This run uses the ASAP7 PDK with modified .lib files. The gates' delay, capacitance and power values were changed, so the results differ from those of the original ASAP7. The other PDK files (.lef, .gds, wire RC) are unchanged.

==> src/rtl/dac_spi_pkg.sv <==
// Shared types and default sizing for the serial DAC driver.
// Holds the frame FSM state encoding and the default frame/timing constants.
package dac_spi_pkg;

    localparam int DAC_DATA_WIDTH  = 16;
    localparam int DAC_CLK_DIV     = 4;
    localparam int DAC_LDAC_CYCLES = 2;

    typedef enum logic [2:0] {
        IDLE,
        SETUP,
        SHIFT,
        HOLD,
        LDAC
    } state_t;

endpackage

==> src/rtl/dac_sclk_div.sv <==
// Half-period timebase for the DAC serial clock.
// Ports: clk, rst (async, active high), en (count enable), clr (reload on
// state entry), tick (one-cycle pulse at the end of each half-period).
module dac_sclk_div #(
    parameter int CLK_DIV = 4
) (
    input  logic clk,
    input  logic rst,
    input  logic en,
    input  logic clr,
    output logic tick
);

    localparam int CW = $clog2(CLK_DIV + 1);
    localparam logic [CW-1:0] RELOAD = CW'(CLK_DIV - 1);

    logic [CW-1:0] cnt_q;
    logic [CW-1:0] cnt_d;

    always_comb begin
        tick  = en && (cnt_q == '0);
        cnt_d = cnt_q - 1'b1;
        // Held at the reload value while disabled so the first half-period
        // after leaving IDLE is a full CLK_DIV cycles long.
        if (!en || clr || tick) begin
            cnt_d = RELOAD;
        end
    end

    always_ff @(posedge clk or posedge rst) begin
        if (rst) begin
            cnt_q <= RELOAD;
        end else begin
            cnt_q <= cnt_d;
        end
    end

endmodule

==> src/rtl/dac_spi_ctrl.sv <==
// Serial DAC driver: latches din on start, shifts it MSB-first, pulses LDAC.
// Ports: clk, rst (async, active high), din, start -> busy, done, DAC_CS_N,
// DAC_SCLK, DAC_DIN, DAC_LDAC_N (all outputs registered).
module dac_spi_ctrl
    import dac_spi_pkg::*;
#(
    parameter int DATA_WIDTH  = DAC_DATA_WIDTH,
    parameter int CLK_DIV     = DAC_CLK_DIV,
    parameter int LDAC_CYCLES = DAC_LDAC_CYCLES
) (
    input  logic                  clk,
    input  logic                  rst,
    input  logic [DATA_WIDTH-1:0] din,
    input  logic                  start,
    output logic                  busy,
    output logic                  done,
    output logic                  DAC_CS_N,
    output logic                  DAC_SCLK,
    output logic                  DAC_DIN,
    output logic                  DAC_LDAC_N
);

    localparam int BW = $clog2(DATA_WIDTH);
    localparam int LW = $clog2(LDAC_CYCLES + 1);
    localparam logic [BW-1:0] LAST_BIT = BW'(DATA_WIDTH - 1);
    localparam logic [LW-1:0] LDAC_RELOAD = LW'(LDAC_CYCLES - 1);

    state_t                state_q, state_d;
    logic [DATA_WIDTH-1:0] shreg_q, shreg_d;
    logic [BW-1:0]         bit_cnt_q, bit_cnt_d;
    logic [LW-1:0]         ldac_cnt_q, ldac_cnt_d;
    logic                  cs_n_q, cs_n_d;
    logic                  sclk_q, sclk_d;
    logic                  dout_q, dout_d;
    logic                  ldac_n_q, ldac_n_d;
    logic                  busy_q, busy_d;
    logic                  done_q, done_d;

    logic tick;
    logic div_en;
    logic div_clr;

    assign div_en  = (state_q != IDLE);
    assign div_clr = (state_d != state_q);

    dac_sclk_div #(
        .CLK_DIV(CLK_DIV)
    ) u_div (
        .clk (clk),
        .rst (rst),
        .en  (div_en),
        .clr (div_clr),
        .tick(tick)
    );

    always_comb begin
        state_d    = state_q;
        shreg_d    = shreg_q;
        bit_cnt_d  = bit_cnt_q;
        ldac_cnt_d = ldac_cnt_q;
        cs_n_d     = cs_n_q;
        sclk_d     = sclk_q;
        dout_d     = dout_q;
        ldac_n_d   = ldac_n_q;
        busy_d     = busy_q;
        done_d     = 1'b0;

        unique case (state_q)
            IDLE: begin
                if (start) begin
                    shreg_d   = din;
                    dout_d    = din[DATA_WIDTH-1];
                    cs_n_d    = 1'b0;
                    busy_d    = 1'b1;
                    bit_cnt_d = '0;
                    state_d   = SETUP;
                end
            end
            SETUP: begin
                if (tick) begin
                    sclk_d  = 1'b1;
                    state_d = SHIFT;
                end
            end
            SHIFT: begin
                if (tick) begin
                    if (sclk_q) begin
                        sclk_d = 1'b0;
                        // The last bit stays on DIN through HOLD.
                        if (bit_cnt_q != LAST_BIT) begin
                            shreg_d = shreg_q << 1;
                            dout_d  = shreg_q[DATA_WIDTH-2];
                        end
                    end else if (bit_cnt_q == LAST_BIT) begin
                        state_d = HOLD;
                    end else begin
                        bit_cnt_d = bit_cnt_q + 1'b1;
                        sclk_d    = 1'b1;
                    end
                end
            end
            HOLD: begin
                if (tick) begin
                    cs_n_d     = 1'b1;
                    ldac_n_d   = 1'b0;
                    ldac_cnt_d = LDAC_RELOAD;
                    state_d    = LDAC;
                end
            end
            LDAC: begin
                ldac_cnt_d = ldac_cnt_q - 1'b1;
                if (ldac_cnt_q == '0) begin
                    ldac_n_d = 1'b1;
                    busy_d   = 1'b0;
                    done_d   = 1'b1;
                    state_d  = IDLE;
                    // A start present on the closing edge chains straight
                    // into the next frame, so CS_N high lasts LDAC_CYCLES.
                    if (start) begin
                        shreg_d   = din;
                        dout_d    = din[DATA_WIDTH-1];
                        cs_n_d    = 1'b0;
                        busy_d    = 1'b1;
                        bit_cnt_d = '0;
                        state_d   = SETUP;
                    end
                end
            end
            default: begin
                state_d = IDLE;
            end
        endcase
    end

    always_ff @(posedge clk or posedge rst) begin
        if (rst) begin
            state_q    <= IDLE;
            shreg_q    <= '0;
            bit_cnt_q  <= '0;
            ldac_cnt_q <= '0;
            cs_n_q     <= 1'b1;
            sclk_q     <= 1'b0;
            dout_q     <= 1'b0;
            ldac_n_q   <= 1'b1;
            busy_q     <= 1'b0;
            done_q     <= 1'b0;
        end else begin
            state_q    <= state_d;
            shreg_q    <= shreg_d;
            bit_cnt_q  <= bit_cnt_d;
            ldac_cnt_q <= ldac_cnt_d;
            cs_n_q     <= cs_n_d;
            sclk_q     <= sclk_d;
            dout_q     <= dout_d;
            ldac_n_q   <= ldac_n_d;
            busy_q     <= busy_d;
            done_q     <= done_d;
        end
    end

    assign busy       = busy_q;
    assign done       = done_q;
    assign DAC_CS_N   = cs_n_q;
    assign DAC_SCLK   = sclk_q;
    assign DAC_DIN    = dout_q;
    assign DAC_LDAC_N = ldac_n_q;

endmodule

==> config.mk <==
export PLATFORM = asap7
export DESIGN_NAME = dac_spi_ctrl
export DESIGN_NICKNAME = d
export VERILOG_FILES = /design/src/rtl/dac_spi_pkg.sv /design/src/rtl/dac_sclk_div.sv /design/src/rtl/dac_spi_ctrl.sv
export SDC_FILE = /design/constraint.sdc
export NUM_CORES = 1
export LEC_CHECK = 0
export ABC_CLOCK_PERIOD_IN_PS = 192
export BUFFER_PORTS_ARGS = -buffer_cell BUFx2_ASAP7_75t_R
export CAP_MARGIN = 40
export CORE_UTILIZATION = 35
export CORNER = TC
export DETAILED_ROUTE_END_ITERATION = 10
export PLACE_DENSITY = 0.56
export SLEW_MARGIN = 20
export SYNTH_ARGS = -nofsm -noshare
export SYNTH_HDL_FRONTEND = slang
export SYNTH_SLANG_ARGS = --single-unit
export TC_NLDM_LIB_FILES = /design/modified/asap7sc7p5t_AO_RVT_TT_nldm_211120.lib /design/modified/asap7sc7p5t_INVBUF_RVT_TT_nldm_220122.lib /design/modified/asap7sc7p5t_OA_RVT_TT_nldm_211120.lib /design/modified/asap7sc7p5t_SIMPLE_RVT_TT_nldm_211120.lib /design/modified/asap7sc7p5t_SEQ_RVT_TT_nldm_220123.lib
==> constraint.sdc <==
# times in ps, capacitances in fF
create_clock -name clk -period 192 [get_ports clk]
set_input_delay 9.6 -clock clk [delete_from_list [all_inputs] [get_ports clk]]
set_output_delay 9.6 -clock clk [all_outputs]
set_load 2 [all_outputs]
==> asap7_excerpts/config.mk <==
# Some lines of asap7/config.mk
# The design's config.mk overrides what is set with ?=.
export DONT_USE_CELLS          = *x1p*_ASAP7* *xp*_ASAP7*
export DONT_USE_CELLS          += SDF* ICG*
export PLACE_DENSITY ?= 0.60
export MIN_ROUTING_LAYER       ?= M2
export MIN_CLK_ROUTING_LAYER   ?= M4
export MAX_ROUTING_LAYER       ?= M7
==> asap7_excerpts/tech.lef <==
# Some lines of asap7/lef/asap7_tech_1x_201209.lef
LAYER M2
  TYPE ROUTING ;
  DIRECTION HORIZONTAL ;
  WIDTH 0.018 ;
  PITCH 0.045 0.036 ;
END M2
LAYER M3
  TYPE ROUTING ;
  DIRECTION VERTICAL ;
  PITCH 0.036 ;
  WIDTH 0.018 ;
END M3
LAYER M4
  TYPE ROUTING ;
  DIRECTION HORIZONTAL ;
  PITCH 0.048 ;
  WIDTH 0.024 ;
END M4
LAYER M5
  TYPE ROUTING ;
  DIRECTION VERTICAL ;
  PITCH 0.048 ;
  WIDTH 0.024 ;
END M5
LAYER M6
  TYPE ROUTING ;
  DIRECTION HORIZONTAL ;
  PITCH 0.064 ;
  WIDTH 0.032 ;
END M6
LAYER M7
  TYPE ROUTING ;
  DIRECTION VERTICAL ;
  PITCH 0.064 ;
  WIDTH 0.032 ;
  TYPE ROUTING ;
  DIRECTION VERTICAL ;
END M7
# Some lines of asap7/lef/asap7sc7p5t_28_R_1x_220121a.lef
SITE asap7sc7p5t
  CLASS CORE ;
  SIZE 0.054 BY 0.270 ;
END asap7sc7p5t
==> asap7_excerpts/setRC.tcl <==
# Some lines of asap7/setRC.tcl
# Resistance in kohm and capacitance in fF, per um of wire. Final timing uses extracted values instead.
set_layer_rc -layer M2 -resistance 4.62311E-02 -capacitance 1.84542E-01
set_layer_rc -layer M3 -resistance 3.63251E-02 -capacitance 1.53955E-01
set_layer_rc -layer M4 -resistance 2.03083E-02 -capacitance 1.89434E-01
set_layer_rc -layer M5 -resistance 1.93005E-02 -capacitance 1.71593E-01
set_layer_rc -layer M6 -resistance 1.18619E-02 -capacitance 1.76146E-01
set_layer_rc -layer M7 -resistance 1.25311E-02 -capacitance 1.47030E-01
set_wire_rc -signal -resistance 3.23151E-02 -capacitance 1.73323E-01
set_wire_rc -clock -resistance 5.13971E-02 -capacitance 1.44549E-01
==> asap7_excerpts/modified/cells.lib <==
/* modified .lib (not the original values) */
/* An excerpt, not the whole library; the values are the modified ones that the flow read. It holds,
   for a selection of cell families, the type with the most total area after synthesis of the first
   run. It also covers part of the worst setup path after synthesis of the first run. Delay tables
   are given for some arcs of that path, cut to the rows and columns near its slews and loads. Of an
   arc's conditions, only those that set its delay on the path are kept. The other tables are
   samples, cut to their first index points. All files have the units and conditions of the first.
   Everything else is left out. */
/* /design/modified/asap7sc7p5t_AO_RVT_TT_nldm_211120.lib (modified) */
library (asap7sc7p5t_AO_RVT_TT_nldm_211120) {
  delay_model : table_lookup;
  capacitive_load_unit (1,ff);
  leakage_power_unit : "1pW";
  time_unit : "1ps";
  voltage_unit : "1V";
  nom_voltage : 0.7;
  lu_table_template (delay_template_7x7_x1) {
    variable_1 : input_net_transition;
    variable_2 : total_output_net_capacitance;
  }
  power_lut_template (power_template_7x7_x1) {
    variable_1 : input_transition_time;
    variable_2 : total_output_net_capacitance;
  }
  cell (AO211x2_ASAP7_75t_R) {
    area : 0.23328;
    pin (Y) {
      direction : output;
      function : "(A1 * A2) + (B) + (C)";
      timing () {
        related_pin : "B";
        timing_sense : positive_unate;
        timing_type : combinational;
        when : "(A1 * !A2 * !C)";
        cell_rise (delay_template_7x7_x1) {
          index_1 ("5, 10, 20");
          index_2 ("1.44, 2.88, 5.76");
          values ( \
            "18.9505, 21.9927, 27.253", \
            "20.3524, 23.3874, 28.647", \
            "23.1776, 26.2076, 31.4645" \
          );
        }
      }
    }
    pin (A1) {
      direction : input;
      capacitance : 0.787047;
    }
    pin (A2) {
      direction : input;
      capacitance : 0.741579;
    }
    pin (B) {
      direction : input;
      capacitance : 0.713517;
    }
    pin (C) {
      direction : input;
      capacitance : 0.748086;
    }
  }
  cell (AOI221x1_ASAP7_75t_R) {
    area : 0.20412;
    leakage_power () {
      value : 65.8404;
    }
    pin (Y) {
      direction : output;
      function : "(!A1 * !B1 * !C) + (!A1 * !B2 * !C) + (!A2 * !B1 * !C) + (!A2 * !B2 * !C)";
      internal_power () {
        related_pin : "C";
        when : "(!A1 * !A2 * !B1 * !B2)";
        rise_power (power_template_7x7_x1) {
          index_1 ("5, 10");
          index_2 ("0.72, 1.44, 2.88");
          values ( \
            "0.398468, 0.40442, 0.406196", \
            "0.389841, 0.392797, 0.394892" \
          );
        }
      }
    }
    pin (A1) {
      direction : input;
      capacitance : 0.767581;
    }
    pin (A2) {
      direction : input;
      capacitance : 0.726852;
    }
    pin (B1) {
      direction : input;
      capacitance : 0.767305;
    }
    pin (B2) {
      direction : input;
      capacitance : 0.731761;
    }
    pin (C) {
      direction : input;
      capacitance : 0.756251;
    }
  }
}
/* /design/modified/asap7sc7p5t_INVBUF_RVT_TT_nldm_220122.lib (modified) */
library (asap7sc7p5t_INVBUF_RVT_TT_nldm_211120) {
  lu_table_template (delay_template_7x7_x1) {
    variable_1 : input_net_transition;
    variable_2 : total_output_net_capacitance;
  }
  cell (BUFx2_ASAP7_75t_R) {
    area : 0.0729;
    leakage_power () {
      value : 98.2267;
    }
    pin (Y) {
      direction : output;
      function : "A";
      timing () {
        related_pin : "A";
        timing_sense : positive_unate;
        timing_type : combinational;
        cell_rise (delay_template_7x7_x1) {
          index_1 ("5, 10");
          index_2 ("1.44, 2.88, 5.76, 11.52");
          values ( \
            "9.42651, 11.2721, 14.5978, 20.9648", \
            "10.416, 12.2228, 15.6095, 21.9386" \
          );
        }
      }
    }
    pin (A) {
      direction : input;
      capacitance : 0.528936;
    }
  }
  cell (INVx1_ASAP7_75t_R) {
    area : 0.04374;
    leakage_power () {
      value : 37.8575;
    }
    pin (Y) {
      direction : output;
      function : "!A";
    }
    pin (A) {
      direction : input;
      capacitance : 0.545537;
    }
  }
  cell (INVx2_ASAP7_75t_R) {
    area : 0.05832;
    pin (Y) {
      direction : output;
      function : "!A";
      timing () {
        related_pin : "A";
        timing_sense : negative_unate;
        timing_type : combinational;
        cell_rise (delay_template_7x7_x1) {
          index_1 ("40, 80");
          index_2 ("2.88, 5.76");
          values ( \
            "19.481, 26.9769", \
            "26.4253, 36.9573" \
          );
        }
      }
    }
    pin (A) {
      direction : input;
      capacitance : 1.04967;
    }
  }
}
/* /design/modified/asap7sc7p5t_OA_RVT_TT_nldm_211120.lib (modified) */
library (asap7sc7p5t_OA_RVT_TT_nldm_211120) {
  lu_table_template (delay_template_7x7_x1) {
    variable_1 : input_net_transition;
    variable_2 : total_output_net_capacitance;
  }
  cell (OA21x2_ASAP7_75t_R) {
    area : 0.10206;
    leakage_power () {
      value : 158.262;
    }
    pin (Y) {
      direction : output;
      function : "(A1 * B) + (A2 * B)";
      timing () {
        related_pin : "A1";
        timing_sense : positive_unate;
        timing_type : combinational;
        cell_rise (delay_template_7x7_x1) {
          index_1 ("5, 10");
          index_2 ("1.44, 2.88, 5.76");
          values ( \
            "10.9381, 12.8506, 16.17", \
            "11.7268, 13.638, 16.9532" \
          );
        }
      }
    }
    pin (A1) {
      direction : input;
      capacitance : 0.477028;
    }
    pin (A2) {
      direction : input;
      capacitance : 0.503006;
    }
    pin (B) {
      direction : input;
      capacitance : 0.492482;
    }
  }
}
/* /design/modified/asap7sc7p5t_SIMPLE_RVT_TT_nldm_211120.lib (modified) */
library (asap7sc7p5t_SIMPLE_RVT_TT_nldm_211120) {
  lu_table_template (delay_template_7x7_x1) {
    variable_1 : input_net_transition;
    variable_2 : total_output_net_capacitance;
  }
  power_lut_template (power_template_7x7_x1) {
    variable_1 : input_transition_time;
    variable_2 : total_output_net_capacitance;
  }
  cell (AND2x2_ASAP7_75t_R) {
    area : 0.08748;
    leakage_power () {
      value : 79.3866;
    }
    pin (Y) {
      direction : output;
      function : "(A * B)";
    }
    pin (A) {
      direction : input;
      capacitance : 0.376994;
    }
    pin (B) {
      direction : input;
      capacitance : 0.410531;
    }
  }
  cell (AND3x1_ASAP7_75t_R) {
    area : 0.08748;
    pin (Y) {
      direction : output;
      function : "(A * B * C)";
      timing () {
        related_pin : "B";
        timing_sense : positive_unate;
        timing_type : combinational;
        cell_rise (delay_template_7x7_x1) {
          index_1 ("20, 40");
          index_2 ("0.72, 1.44");
          values ( \
            "20.2987, 23.1613", \
            "23.297, 26.2577" \
          );
        }
      }
    }
    pin (A) {
      direction : input;
      capacitance : 0.460009;
    }
    pin (B) {
      direction : input;
      capacitance : 0.431352;
    }
    pin (C) {
      direction : input;
      capacitance : 0.430786;
    }
  }
  cell (AND5x1_ASAP7_75t_R) {
    area : 0.11664;
    pin (Y) {
      direction : output;
      function : "(A * B * C * D * E)";
      timing () {
        related_pin : "D";
        timing_sense : positive_unate;
        timing_type : combinational;
        cell_rise (delay_template_7x7_x1) {
          index_1 ("5, 10, 20");
          index_2 ("5.76, 11.52, 23.04");
          values ( \
            "46.3108, 64.4284, 99.5957", \
            "47.1553, 65.2738, 100.432", \
            "48.5429, 66.6696, 101.825" \
          );
        }
      }
    }
    pin (A) {
      direction : input;
      capacitance : 0.402054;
    }
    pin (B) {
      direction : input;
      capacitance : 0.364776;
    }
    pin (C) {
      direction : input;
      capacitance : 0.364053;
    }
    pin (D) {
      direction : input;
      capacitance : 0.365175;
    }
    pin (E) {
      direction : input;
      capacitance : 0.393919;
    }
  }
  cell (NAND2x1_ASAP7_75t_R) {
    area : 0.08748;
    leakage_power () {
      value : 77.5502;
    }
    pin (Y) {
      direction : output;
      function : "(!A) + (!B)";
      timing () {
        related_pin : "A";
        timing_sense : negative_unate;
        timing_type : combinational;
        cell_rise (delay_template_7x7_x1) {
          index_1 ("5, 10");
          index_2 ("0.72, 1.44, 2.88");
          values ( \
            "6.4338, 8.27161, 11.8561", \
            "7.49735, 9.39548, 12.968" \
          );
        }
      }
    }
    pin (A) {
      direction : input;
      capacitance : 0.851557;
    }
    pin (B) {
      direction : input;
      capacitance : 0.851685;
    }
  }
  cell (NOR2x1_ASAP7_75t_R) {
    area : 0.08748;
    leakage_power () {
      value : 33.6457;
    }
    pin (Y) {
      direction : output;
      function : "(!A * !B)";
      timing () {
        related_pin : "A";
        timing_sense : negative_unate;
        timing_type : combinational;
        cell_rise (delay_template_7x7_x1) {
          index_1 ("5, 10, 20");
          index_2 ("0.72, 1.44");
          values ( \
            "6.2674, 8.16202", \
            "7.28277, 9.19235", \
            "8.89489, 11.0198" \
          );
        }
      }
      internal_power () {
        related_pin : "B";
        rise_power (power_template_7x7_x1) {
          index_1 ("5, 10, 20");
          index_2 ("0.72, 1.44, 2.88");
          values ( \
            "0.262293, 0.267434, 0.271127", \
            "0.253977, 0.261887, 0.264081", \
            "0.248268, 0.252482, 0.257165" \
          );
        }
      }
    }
    pin (A) {
      direction : input;
      capacitance : 0.720979;
    }
    pin (B) {
      direction : input;
      capacitance : 0.73237;
    }
  }
  cell (OR3x1_ASAP7_75t_R) {
    area : 0.08748;
    leakage_power () {
      value : 82.9807;
    }
    pin (Y) {
      direction : output;
      function : "(A) + (B) + (C)";
      timing () {
        related_pin : "A";
        timing_sense : positive_unate;
        timing_type : combinational;
        cell_rise (delay_template_7x7_x1) {
          index_1 ("5, 10, 20");
          index_2 ("0.72, 1.44, 2.88");
          values ( \
            "9.31329, 11.4555, 15.5265", \
            "10.4863, 12.6244, 16.7019", \
            "12.4988, 14.6421, 18.724" \
          );
        }
      }
    }
    pin (A) {
      direction : input;
      capacitance : 0.485037;
    }
    pin (B) {
      direction : input;
      capacitance : 0.453511;
    }
    pin (C) {
      direction : input;
      capacitance : 0.453745;
    }
  }
  cell (TIEHIx1_ASAP7_75t_R) {
    area : 0.04374;
    leakage_power () {
      value : 0.499795;
    }
    pin (H) {
      direction : output;
      function : "1";
    }
  }
  cell (XNOR2x2_ASAP7_75t_R) {
    area : 0.16038;
    leakage_power () {
      value : 134.826;
    }
    pin (Y) {
      direction : output;
      function : "(A * B) + (!A * !B)";
      timing () {
        related_pin : "A";
        timing_sense : positive_unate;
        timing_type : combinational;
        when : "B";
        cell_rise (delay_template_7x7_x1) {
          index_1 ("5, 10");
          index_2 ("1.44, 2.88, 5.76");
          values ( \
            "11.6189, 13.5798, 16.9472", \
            "12.2315, 14.1922, 17.5602" \
          );
        }
      }
    }
    pin (A) {
      direction : input;
      capacitance : 0.885116;
    }
    pin (B) {
      direction : input;
      capacitance : 0.855717;
    }
  }
}
/* /design/modified/asap7sc7p5t_SEQ_RVT_TT_nldm_220123.lib (modified) */
library (asap7sc7p5t_SEQ_RVT_TT_nldm_220123) {
  lu_table_template (delay_template_7x7) {
    variable_1 : input_net_transition;
    variable_2 : total_output_net_capacitance;
  }
  power_lut_template (passive_power_template_7x1) {
    variable_1 : input_transition_time;
  }
  cell (DFFASRHQNx1_ASAP7_75t_R) {
    area : 0.37908;
    leakage_power () {
      value : 204.874;
    }
    pin (QN) {
      direction : output;
      function : "IQN";
      timing () {
        related_pin : "CLK";
        timing_sense : non_unate;
        timing_type : rising_edge;
        cell_fall (delay_template_7x7) {
          index_1 ("5, 10");
          index_2 ("1.44, 2.88, 5.76, 11.52");
          values ( \
            "52.3197, 60.4945, 72.5808, 92.034", \
            "53.8721, 62.0509, 74.1371, 93.5946" \
          );
        }
      }
    }
    pin (CLK) {
      direction : input;
      capacitance : 0.467528;
      internal_power () {
        when : "(!D * !RESETN * !SETN * !QN)";
        rise_power (passive_power_template_7x1) {
          index_1 ("5, 10");
          values ( \
            "0.344448, 0.340699" \
          );
        }
      }
    }
    pin (D) {
      direction : input;
      capacitance : 0.567296;
    }
    pin (RESETN) {
      direction : input;
      capacitance : 0.747188;
    }
    pin (SETN) {
      direction : input;
      capacitance : 1.09024;
    }
    ff (IQN,IQNN) {
      clear : "!SETN";
      clocked_on : "CLK";
      next_state : "!D";
      preset : "!RESETN";
    }
  }
}
The following results are with the modified .lib, not the original.
After elaboration in Yosys (flattened, before gate mapping)
Index checks and enable logic that the tools add are counted.
{ "totals": {"register_bits": 34, "latchBits": 0, "ramBits": 0, "romBits": 0, "in_bits": 19, "output_inout_bits": 6, "elab_cells": 97, "memories": 0} }
{ "classes": {"n_addsub": 3, "multipliers": 0, "div_mod_pow": 0, "order_cmp": 0, "n_eq_ne": 16, "shifts": 0, "n_mux": 47, "n_bitwise": 0, "n_reduce_logical": 20} }
{ "op_table": {"columns": ["operator", "count"], "rows": [
  ["16-bit two-way mux", 5],
  ["16-bit one-hot mux with 3 select lines", 1],
  ["3-bit two-way mux", 8],
  ["4-bit two-way mux", 5],
  ["1-bit two-way mux", 19],
  ["2-bit inequality test (second input constant)", 9],
  ["3-bit one-hot mux with 5 select lines", 1],
  ["4-bit one-hot mux with 3 select lines", 1],
  ["3-bit AND reduction", 4],
  ["5-bit AND reduction", 2],
  ["3-bit nonzero test", 3],
  ["3-bit by 2-bit equality test with 1-bit output (second input constant)", 2],
  ["3-bit zero test", 2],
  ["1-bit one-hot mux with 2 select lines", 3],
  ["1-bit one-hot mux with 3 select lines", 2],
  ["2-bit nonzero test", 3],
  ["4-bit by 1-bit adder with 4-bit output (second input constant)", 1],
  ["4-bit equality test (second input constant)", 1],
  ["4-bit inequality test (second input constant)", 1],
  ["2-bit one-hot mux with 2 select lines", 1],
  ["3-bit by 1-bit equality test with 1-bit output (second input constant)", 1],
  ["3-bit equality test (second input constant)", 1],
  ["3-bit inequality test", 1],
  ["3-bit by 1-bit subtractor with 3-bit output (second input constant)", 1],
  ["other kinds (7)", 8]
]} }

Depth between registers and ports, before layout
Gate-level depths: netlist of the first run.
{ "depth": {"word_depth": 9, "mapped_depth": 6, "ltp_nobuf": 4} }

By module
Synthesis of the first run repeated with hierarchy kept, for this count alone.
{ "hier_totals": {"cells_unflattened": 214, "area_unflattened_um2": 30.385} }
{ "modules_own_cells": {"columns": ["mod", "instances", "cells_each", "area_per_inst_um2", "seq_area_each_um2"], "rows": [
  ["dac_spi_ctrl", 1, 200, 28.358, 11.372],
  ["dac_sclk_div", 1, 14, 2.027, 1.137]
]} }

Worst setup path after synthesis of the first run
OpenSTA, ideal clock, no wires.
{ "synth_timing": {"kind": "register to register", "start": "reg state_q[1]", "end": "reg bit_cnt_q[2]", "setup_ps": 16.8, "arrival_time_ps": 173.7, "required_ps": 175.2, "path_slack_ps": 1.5, "path_stages_with_launch": 6, "path_buffers": 1, "synth_period_minus_slack_ps": 190.5, "cell_sequence": "DFFASRHQNx1 INVx2 AND3x1 BUFx2 AND5x1 AO211x2"} }
{ "synth_via": {"elab_chain_len": 4, "word_cells_on_any_way": 12, "classes_between": "eq/ne (6); mux (1); reduce/logical (5)"} }
{ "synth_lines": {"columns": ["item", "line", "source"], "rows": [
  ["start, declared", "dac_spi_ctrl.sv:28", "state_t state_q, state_d;"],
  ["start signal, assigned", "dac_spi_ctrl.sv:148", "state_q <= state_d;"],
  ["3-bit nonzero test", "dac_spi_ctrl.sv:43", "assign div_en = (state_q != IDLE);"],
  ["1-bit logical AND", "dac_sclk_div.sv:21", "tick = en && (cnt_q == '0);"],
  ["2-bit inequality test (no line)", null, null],
  ["5-bit AND reduction (no line)", null, null],
  ["end signal, assigned", "dac_spi_ctrl.sv:150", "bit_cnt_q <= bit_cnt_d;"],
  ["end, declared", "dac_spi_ctrl.sv:30", "logic [BW-1:0] bit_cnt_q, bit_cnt_d;"]
]} }
Several ways; a longest one is shown, not always the timed one.
A chain may end at the register's enable or synchronous reset.

Final worst setup path of the first run
{ "layout_timing": {"start": "reg u_div.cnt_q[2]", "end": "reg bit_cnt_q[2]"} }
{ "layout_via": {"elab_chain_len": 4} }
{ "layout_lines": {"columns": ["item", "line", "source"], "rows": [
  ["start, declared", "dac_sclk_div.sv:17", "logic [CW-1:0] cnt_q;"],
  ["start signal, assigned", "dac_sclk_div.sv:34", "cnt_q <= cnt_d;"],
  ["3-bit zero test", "dac_sclk_div.sv:21", null],
  ["1-bit logical AND", "dac_sclk_div.sv:21", null],
  ["2-bit inequality test (no line)", null, null],
  ["5-bit AND reduction (no line)", null, null]
]} }
No other way between the ends.

Use of the excerpt's cells after synthesis of the first run
{ "synth_cells_by_type": {"columns": ["cell_type", "count", "total_area_um2"], "rows": [
  ["DFFASRHQNx1", 33, 12.510],
  ["AOI221x1", 14, 2.858],
  ["NOR2x1", 16, 1.400],
  ["INVx1", 18, 0.787],
  ["AND2x2", 7, 0.612],
  ["AND3x1", 7, 0.612],
  ["OR3x1", 5, 0.437],
  ["BUFx2", 5, 0.364],
  ["NAND2x1", 4, 0.350],
  ["OA21x2", 3, 0.306],
  ["AO211x2", 1, 0.233],
  ["XNOR2x2", 1, 0.160],
  ["AND5x1", 1, 0.117],
  ["INVx2", 2, 0.117],
  ["TIEHIx1", 1, 0.044],
  ["other types (18)", 37, 4.389],
  ["all cells", 155, 25.296]
]} }

Slew, load and delay along the worst setup path after synthesis of the first run
OpenSTA, ideal clock, no wires.
{ "synth_launch": {"kind": "register to register", "launch_clock_arrival_ps": 0.0} }
{ "synth_path_arcs": {"columns": ["cell_type", "pins", "edge_in_out", "in_slew_ps", "fanout", "output_load_fF", "arc_delay_ps"], "rows": [
  ["DFFASRHQNx1", "CLK->QN", "rise->fall", 0.0, 8, 4.93, 67.5],
  ["INVx2", "A->Y", "fall->rise", 46.0, 6, 3.22, 21.5],
  ["AND3x1", "B->Y", "rise->rise", 24.7, 1, 0.53, 20.2],
  ["BUFx2", "A->Y", "rise->rise", 9.3, 8, 4.14, 13.6],
  ["AND5x1", "D->Y", "rise->rise", 12.1, 1, 0.70, 31.5],
  ["AO211x2", "B->Y", "rise->rise", 12.9, 1, 0.57, 19.3]
]} }
{ "synth_path_end": {"arrival_time_ps": 173.7, "required_ps": 175.2, "path_slack_ps": 1.5} }

The following results are with the modified .lib, not the original.
==> results.ini, run 1 <==
[worst_setup_path]
start_kind=register
cp.depth=4
reg2regPathDepth=4
crit_type=register to register
cp_top_family=simple AND/OR/NAND/NOR gates
crit_buf_inv=0
crit_arrival_ps=191
slowest_stage=DFFASRHQNx1
path_max_fanout=8
crit_path_cell_trace=AND3x4 > AND3x1 > AND5x1 > AO211x2
r2r-end=bit_cnt_q[2]
ff2ff_setup_slack_ps=12
worst_path_largest_cell_delay_ps=57
crit_path_end_kind=register
r2r-start=u_div.cnt_q[2]
crit_required_ps=204

[global_route]
grt_start_max_net_pins=27
overflow=0
grt_usage=0.05430
grt_pass1_wl_um=771
grt_pass1_vias=1787

[placement]
place_congestion=0.5111
dp_cells=281
port_buffers=24
hpwl_um=324.5
place_area_um2=30.97

[logic_synthesis]
synth_area_per_cell_um2=0.1632
netlist_area_um2=25.30
ys_top_cells_by_area=DFFASRHQNx1 (49%), AOI221x1 (11%), NOR2x1 (5.5%)
synth-main-ff-cell=DFFASRHQNx1
ys.warnings.count=1
synth-seq-cells=33
syn_inst=155
yosysTopAreaCell=DFFASRHQNx1
ys_seq_area_frac=0.4945
synth.top_cell.area_share=0.4945
async_reset_ff_frac=1.000
ys_types=33

[job]
maxCapViolCount=0

[layout]
final_common_cell=BUFx2
final_cell_area_um2=34.23
area_growth_pct=35.33
most-common-layout-cells=BUFx2 (60), DFFASRHQNx1 (33), TIEHIx1 (33), INVx1 (18), NOR2x1 (16)
layout.nets=276
drive_gt1_frac=0.3876
final_cells=320
diodes=0
n_fill_cell=390

[clocking]
cts_root_buf=BUFx2
cts_max_level=2
tritoncts=done
cts_sinks=33
clk_latency_ps=28
clk_pin_slew_worst_paths_ps=18
clock_path_buffers=2
cts_setup_buffers=0
cts_made_buffers=5

[run_status]
outcome=complete, no violations

[route]
vias=1803
antenna_left=0
first_pass_iters=2
drc=0
via_per_inst=5.634
drt_first_iter_violations=42
wirelength_um=440
wl_per_cell_um=1.375

[power]
power_leakage_nw=18.64
total_power_mw=0.4111
peakVddDrop_mv=6.017
powerDensity_mw_per_mm2=12010

[timing]
finalClockSkew_ps=3.197
fin_crit_sh=0.9363
fmax_mhz=5563
worstMarginPinSlew_ps=76.41
setup_viol=0
slew_headroom=0.7612
finalWorstPathRequiredPeriod_ps=179.8
tns_ps=0
report.final.slew_viol_count=0
rsz0062_at_grt=false
finalHoldViolations=0

[min_path]
hold_path_depth=4
hold_end=shreg_q[11]
hold_path_class=input pin to register
min-delay-start=din[11]

[floorplan]
core-area_um2=70.51
die_w_um=10.50
ios=25
start_util=0.3588
dieArea_um2=110.3
rows=31
die_h_um=10.50

tightest hold or removal path: cells and delay by family:
kind | cells | cell delay (ps)
AO/OA/AOI/OAI | 1 | 9
buffers and inverters | 2 | 17
AND/OR/NAND/NOR | 1 | 6
per-stage QoR:
stage          setup WS (ps)  utilization  hold WS, ps
6_report               12.23       0.4855        2.235
5_1_grt                5.964       0.4855        1.399
4_1_cts                13.50       0.4855       0.4693
3_5_place_dp           17.03       0.4392        20.82
3_3_place_gp           18.73       0.4392        20.72
2_1_floorplan          1.534            -        9.125
kinds of logic after synthesis:
| logic type | synth area share |
|---|---|
| other | 0.001729 |
| DFF | 0.4945 |
| xor gates and xnor gates | 0.006340 |
| AOI/OAI and AO/OA | 0.2398 |
| and+or+nand+nor | 0.1983 |
| buffers and inverters | 0.05937 |
registers in the layout, indices dropped and copies added (netlist names):
register,count
DAC_DIN,1
u_div.cnt_q,3
busy,1
done,1
ldac_cnt_q,2
DAC_SCLK,1
bit_cnt_q,4
DAC_CS_N,1
state_q,3
DAC_LDAC_N,1
shreg_q,15
per-layer routing:
metal	track usage	wire length [um]	up-vias
M1	-	-	719
M2	0.1195	174	1010
M3	0.1048	222	54
M4	0.01984	23	20
M5	0.02218	19	0
M6	0	0	0
M7	0	0	-
synth_stat cells, types with 2 or more instances:
library cell	number
OA21x2	3
NOR2x1	16
OA211x2	2
AO221x1	2
AO21x1	9
AND4x1	3
INVx2	2
DFFASRHQNx1	33
AND3x1	7
AOI21x1	5
AOI221x1	14
BUFx2	5
AND2x2	7
INVx1	18
OAI21x1	2
OR3x1	5
NOR3x1	2
AND4x2	2
NAND2x1	4
power breakdown:
part	total (mW)	leakage, nW	switching (mW)	internal [mW]
sequential	0.184	4.10	0	0.184
clock	0.196	0.935	0.0725	0.124
combinational	0.0311	13.6	0.0130	0.0181
timing repair:
item                       CTS  global route
hold buffers                31             0
setup endpoints to repair    0             0
hold endpoints to repair    22             0
resized for setup            0             0
final cells by class:
cell class	instances	area, um2	area share
clock buffer	7	0.9185	0.02683
clock inverter	1	0.08748	0.002555
inverter	20	0.9040	0.02641
multi-input combinational	94	11.24	0.3284
sequential	33	12.51	0.3654
tap	62	1.808	0.05281
tie	33	1.443	0.04216
timing repair buffer	70	5.322	0.1555
worst max-delay path by stage:
stage / from / slack [ps] / to
floorplan: state_q[1] / 2 / bit_cnt_q[2]
global placement: u_div.cnt_q[2] / 19 / bit_cnt_q[2]
detailed placement: u_div.cnt_q[2] / 17 / bit_cnt_q[2]
CTS: u_div.cnt_q[2] / 14 / bit_cnt_q[2]
global route: state_q[1] / 6 / shreg_q[12]
finish: u_div.cnt_q[2] / 12 / bit_cnt_q[2]
(Power assumes the default switching activity.)
==> run 2: changes to the inputs <==
--- a/config.mk
+++ b/config.mk
@@ -11,7 +11,6 @@
 export CORE_UTILIZATION = 35
 export CORNER = TC
 export DETAILED_ROUTE_END_ITERATION = 10
-export PLACE_DENSITY = 0.56
 export SLEW_MARGIN = 20
 export SYNTH_ARGS = -nofsm -noshare
 export SYNTH_HDL_FRONTEND = slang
The following results are with the modified .lib, not the original.
==> results.ini, run 2 (synthesized netlist as in run 1, its figures left out) <==
[worst_setup_path]
slowest_stage=DFFASRHQNx1  ; unchanged
path_max_fanout=16  ; was 8
crit_required_ps=204  ; about the same
reg2regPathDepth=4  ; unchanged
ff2ff_setup_slack_ps=10  ; was 12 ps
crit_path_end_kind=register  ; unchanged
crit_type=register to register  ; unchanged
r2r-end=shreg_q[12]  ; was bit_cnt_q[2]
crit_arrival_ps=193  ; was 191 ps
crit_buf_inv=1  ; was 0
r2r-start=state_q[1]  ; was u_div.cnt_q[2]
cp_top_family=flip-flops  ; was simple AND/OR/NAND/NOR gates
crit_path_cell_trace=INVx2 > AND4x2 > AND2x6 > AO221x1  ; was AND3x4 > AND3x1 > AND5x1 > AO211x2
worst_path_largest_cell_delay_ps=65  ; was 57 ps
start_kind=register  ; unchanged

[placement]
post-place-ws_ps=13.29  ; was 17.03 ps
hpwl_um=335.5  ; was 324.5 um
place_congestion=0.4977  ; was 0.5111
place_area_um2=31.03  ; was 30.97 um2
port_buffers=24  ; unchanged

[layout]
final_cell_area_um2=33.71  ; was 34.23 um2
largest_register_ffs=15  ; unchanged
final_common_cell=BUFx2  ; unchanged
diodes=0  ; unchanged
drive_gt1_frac=0.3804  ; was 0.3876
most-common-layout-cells=BUFx2 (58), DFFASRHQNx1 (33), TIEHIx1 (33), INVx1 (18), NOR2x1 (16)  ; was BUFx2 (60), DFFASRHQNx1 (33), TIEHIx1 (33), INVx1 (18), NOR2x1 (16)
layout.nets=273  ; was 276
regMostFlops=shreg_q  ; unchanged
top_regs=shreg_q (15), bit_cnt_q (4)  ; unchanged
multi_input_area_um2=11.24  ; unchanged
n_fill_cell=364  ; was 390
final-seq-area_um2=12.51  ; unchanged
area_growth_pct=33.26  ; was 35.33%

[timing]
finalClockSkew_ps=2.870  ; was 3.197 ps
fin_crit_sh=0.9458  ; was 0.9363
setup_viol=0  ; unchanged
report.final.slew_viol_count=0  ; unchanged
fin_ws_ps=10.40  ; was 12.23 ps
finalWorstPathRequiredPeriod_ps=181.6  ; was 179.8 ps
finalHoldViolations=0  ; unchanged
fmax_mhz=5507  ; was 5563 MHz
worstMarginPinSlew_ps=43.42  ; was 76.41 ps
slew_headroom=0.8643  ; was 0.7612
tns_ps=0  ; unchanged
rsz0062_at_grt=false  ; unchanged

[floorplan]
rows=31  ; unchanged
die_h_um=10.50  ; unchanged
ios=25  ; unchanged
die_w_um=10.50  ; unchanged
start_util=0.3588  ; unchanged
core-area_um2=70.51  ; unchanged
dieArea_um2=110.3  ; unchanged

[route]
vias=1859  ; was 1803
drc=0  ; unchanged
antenna_left=0  ; unchanged
drt_first_iter_violations=45  ; was 42
via_per_inst=5.864  ; was 5.634
wirelength_um=469  ; was 440 um
first_pass_iters=3  ; was 2
wl_per_cell_um=1.479  ; was 1.375 um

[min_path]
hold_path_class=input pin to register  ; unchanged
min-delay-start=din[9]  ; was din[11]
hold_end=shreg_q[9]  ; was shreg_q[11]
hold_path_depth=4  ; unchanged

[clocking]
cts_made_buffers=5  ; unchanged
clk_latency_ps=28  ; about the same
postCtsHoldBufs=27  ; was 31
clk_pin_slew_worst_paths_ps=18  ; about the same
cts_sinks=33  ; unchanged
cts_root_buf=BUFx2  ; unchanged
tritoncts=done  ; unchanged
cts_max_level=2  ; unchanged
clock_path_buffers=2  ; unchanged
post_cts_resized=0  ; unchanged
cts_setup_buffers=0  ; unchanged

[global_route]
gr-max-usage-layer=M2  ; unchanged
grt.m3_usage=0.1034  ; was 0.1048
grt_start_max_net_pins=22  ; was 27
grt_pass1_vias=1729  ; was 1787
grt_util_m2=0.1293  ; was 0.1195
grt_usage=0.05599  ; was 0.05430
grt_pass1_wl_um=799  ; was 771 um
grt_use_m4=0.02094  ; was 0.01984
overflow=0  ; unchanged

[power]
power_leakage_nw=18.09  ; was 18.64 nW
peakVddDrop_mv=2.208  ; was 6.017 mV
powerDensity_mw_per_mm2=10260  ; was 12010 mW/mm2

[run_status]
outcome=complete, no violations  ; unchanged

[job]
maxCapViolCount=0  ; unchanged

==> run 2: changes by cell type in the layout (fill, tap and decap cells not counted), sizes merged <==
cell  change
BUF       -3
==> run 2: worst max-delay path by stage <==
stage                         from           end  slack, ps  cells after the start
detailed placement      state_q[1]    shreg_q[1]         13                      5
global route            state_q[1]   shreg_q[12]          5                      4
global placement    u_div.cnt_q[2]  bit_cnt_q[2]         15                      4
floorplan               state_q[1]  bit_cnt_q[2]          2                      5
CTS                     state_q[1]   shreg_q[12]         10                      4
finish                  state_q[1]   shreg_q[12]         10                      4
==> run 2: area by class of cell <==
class | count | area share
tap | 62 | 0.05363
multi-input combinational | 94 | 0.3335
inverter | 20 | 0.02682
clock inverter | 1 | 0.002595
sequential | 33 | 0.3711
clock buffer | 7 | 0.01644
tie | 33 | 0.04282
timing repair buffer | 67 | 0.1531
==> run 2: metal layers <==
layer / part of all wire / up-vias / wire [um]
M1: - / 713 / -
M2: 0.42 / 1065 / 195
M3: 0.48 / 66 / 225
M4: 0.064 / 15 / 30
M5: 0.036 / 0 / 17
M6: 0 / 0 / 0
M7: 0 / - / 0
==> run 2: per-stage QoR <==
stage	total power [mW]	cells	util	hold slack [ps]
2_1_floorplan	0.1971	187	-	9.125
3_3_place_gp	0.2072	281	0.4400	19.52
3_5_place_dp	0.2072	281	0.4400	19.71
4_1_cts	0.3471	316	0.4770	0.3428
5_1_grt	0.3549	317	0.4781	0.1580
6_report	0.3458	317	0.4781	0.5022
==> run 2: worst register-to-register path, stage delays in order (launching register included) <==
cell and delay [ps]:
DFFASRHQNx1 65, INVx2 21, AND4x2 31, AND2x6 24, AO221x1 25
==> run 2: power by group <==
group / switching, mW / internal (mW)
Sequential: 0 / 0.184
Clock: 0.0705 / 0.0607
Combinational: 0.0131 / 0.0176
Total: 0.0836 / 0.262
==> run 3: changes to the inputs <==
--- a/config.mk
+++ b/config.mk
@@ -11,6 +11,7 @@
 export CORE_UTILIZATION = 35
 export CORNER = TC
 export DETAILED_ROUTE_END_ITERATION = 10
+export GPL_ROUTABILITY_DRIVEN = 0
 export SLEW_MARGIN = 20
 export SYNTH_ARGS = -nofsm -noshare
 export SYNTH_HDL_FRONTEND = slang
==> constraint.sdc (replaced) <==
# times in ps, capacitances in fF
create_clock -name clk -period 192 [get_ports clk]
set_input_delay 19.2 -clock clk [delete_from_list [all_inputs] [get_ports clk]]
set_output_delay 19.2 -clock clk [all_outputs]
set_load 2 [all_outputs]
The following results are with the modified .lib, not the original.
==> results.ini, run 3 (synthesized netlist as in run 1, its figures left out) <==
[run_status]
outcome=complete, no violations  ; unchanged

[power]
p_sw_frac=0.2121  ; was 0.2418
p_sw_mw=0.08607  ; was 0.08361 mW
p_clk_frac=0.488  ; was 0.379
peakVddDrop_mv=4.541  ; was 2.208 mV
p_seq_frac=0.453  ; was 0.532
total_power_mw=0.4057  ; was 0.3458 mW
p_int_mw=0.3196  ; was 0.2622 mW
power_leakage_nw=17.82  ; was 18.09 nW
powerDensity_mw_per_mm2=12300  ; was 10260 mW/mm2
pwr-share-comb=0.059  ; was 0.089

[layout]
final-seq-area_um2=12.51  ; unchanged
top_regs=shreg_q (15), bit_cnt_q (4)  ; unchanged
final_common_cell=BUFx2  ; unchanged
layout.nets=258  ; was 273
largest_register_ffs=15  ; unchanged
area_growth_pct=30.38  ; was 33.26%
drive_gt1_frac=0.3417  ; was 0.3804
diodes=0  ; unchanged
most-common-layout-cells=BUFx2 (42), DFFASRHQNx1 (33), TIEHIx1 (33), INVx1 (18), NOR2x1 (16)  ; was BUFx2 (58), DFFASRHQNx1 (33), TIEHIx1 (33), INVx1 (18), NOR2x1 (16)
multi_input_area_um2=11.24  ; unchanged
regMostFlops=shreg_q  ; unchanged
final_cell_area_um2=32.98  ; was 33.71 um2
n_fill_cell=374  ; was 364

[job]
maxCapViolCount=0  ; unchanged

[timing]
finalHoldViolations=0  ; unchanged
fin_crit_sh=0.9407  ; was 0.9458
setup_viol=0  ; unchanged
fmax_mhz=5537  ; was 5507 MHz
rsz0062_at_grt=false  ; unchanged
finalWorstPathRequiredPeriod_ps=180.6  ; was 181.6 ps
tns_ps=0  ; unchanged
fin_ws_ps=11.39  ; was 10.40 ps
worstMarginPinSlew_ps=65.49  ; was 43.42 ps
finalClockSkew_ps=2.538  ; was 2.870 ps
slew_headroom=0.7953  ; was 0.8643
report.final.slew_viol_count=0  ; unchanged

[placement]
place_area_um2=31.03  ; unchanged
post-place-ws_ps=13.73  ; was 13.29 ps
hpwl_um=344.1  ; was 335.5 um
port_buffers=24  ; unchanged

[global_route]
grt_usage=0.05347  ; was 0.05599
overflow=0  ; unchanged
grt_pass1_wl_um=760  ; was 799 um
grt_pass1_vias=1638  ; was 1729
grt_start_max_net_pins=17  ; was 22

[route]
drt_first_iter_violations=17  ; was 45
wl_per_cell_um=1.517  ; was 1.479 um
antenna_left=0  ; unchanged
first_pass_iters=2  ; was 3
wirelength_um=458  ; was 469 um
drc=0  ; unchanged
vias=1747  ; was 1859
via_per_inst=5.785  ; was 5.864

[floorplan]
die_h_um=10.50  ; unchanged
dieArea_um2=110.3  ; unchanged
core-area_um2=70.51  ; unchanged
ios=25  ; unchanged
rows=31  ; unchanged
die_w_um=10.50  ; unchanged
start_util=0.3588  ; unchanged

[clocking]
clk_latency_ps=27  ; was 28 ps
cts_root_buf=BUFx2  ; unchanged
clock_path_buffers=2  ; unchanged
cts_setup_buffers=0  ; unchanged
cts_max_level=2  ; unchanged
cts_made_buffers=5  ; unchanged
tritoncts=done  ; unchanged
clk_pin_slew_worst_paths_ps=20  ; was 18 ps
cts_sinks=33  ; unchanged

[worst_setup_path]
crit_path_end_kind=register  ; unchanged
crit_type=register to register  ; unchanged
crit_required_ps=204  ; about the same
crit_arrival_ps=193  ; about the same
path_max_fanout=16  ; unchanged
start_kind=register  ; unchanged

[min_path]
hold_path_class=input pin to register  ; unchanged

[run 3: repair_timing]
action                                 4_1_cts  5_1_grt
resized for setup                            0        0
endpoints found under the hold margin       11        4
hold buffers                                 9        4
[run 3: final timing paths]
| kind | cells past startpoint | end | startpoint | slack, ps |
|---|---|---|---|---|
| setup / recovery | 4 | shreg_q[12] | state_q[1] | 11 |
| min in group asynchronous | 3 | bit_cnt_q[0] | rst | 4 |
| setup reg to reg | 4 | shreg_q[12] | state_q[1] | 11 |
| max in group asynchronous | 4 | DAC_CS_N | rst | 131 |
| hold reg to reg | 1 | busy | busy | 45 |
| hold / removal | 3 | shreg_q[13] | din[13] | 2 |
[run 3: per-stage QoR]
step	std cells	hold slack (ps)	util
2_1_floorplan	187	18.73	-
3_3_place_gp	281	29.33	0.4400
3_5_place_dp	281	29.35	0.4400
4_1_cts	298	0.05349	0.4636
5_1_grt	302	0.2836	0.4677
6_report	302	1.739	0.4677
[run 3: area by class of cell]
cell class | instances | share of cell area
Inverter | 20 | 0.02741
Tie cell | 33 | 0.04377
Clock inverter | 1 | 0.002653
Timing Repair Buffer | 52 | 0.1233
Multi-Input combinational cell | 94 | 0.3408
Clock buffer | 7 | 0.02785
Tap cell | 62 | 0.05482
Sequential cell | 33 | 0.3793
[run 3: worst max-delay path, cell delays in order (launching register included)]
cell and delay [ps]:
DFFASRHQNx1 65, INVx2 20, AND4x2 31, AND2x6 24, AO221x1 25
[run 3: power by group through the flow]
stage / combinational, mW / sequential, mW / clock (mW)
floorplan: 0.00807 / 0.189 / 0
global placement: 0.0184 / 0.189 / 0
detailed placement: 0.0185 / 0.189 / 0
CTS: 0.0224 / 0.184 / 0.201
global route: 0.0258 / 0.183 / 0.207
finish: 0.0241 / 0.184 / 0.198
[run 3: metal layers]
layer  vias to the layer above  GRT usage  wire length (um)
M1                         683          -                 -
M2                         958     0.1227               184
M3                          91     0.1028               221
M4                          15    0.01874                37
M5                           0    0.01759                16
M6                           0          0                 0
M7                           -          0                 0
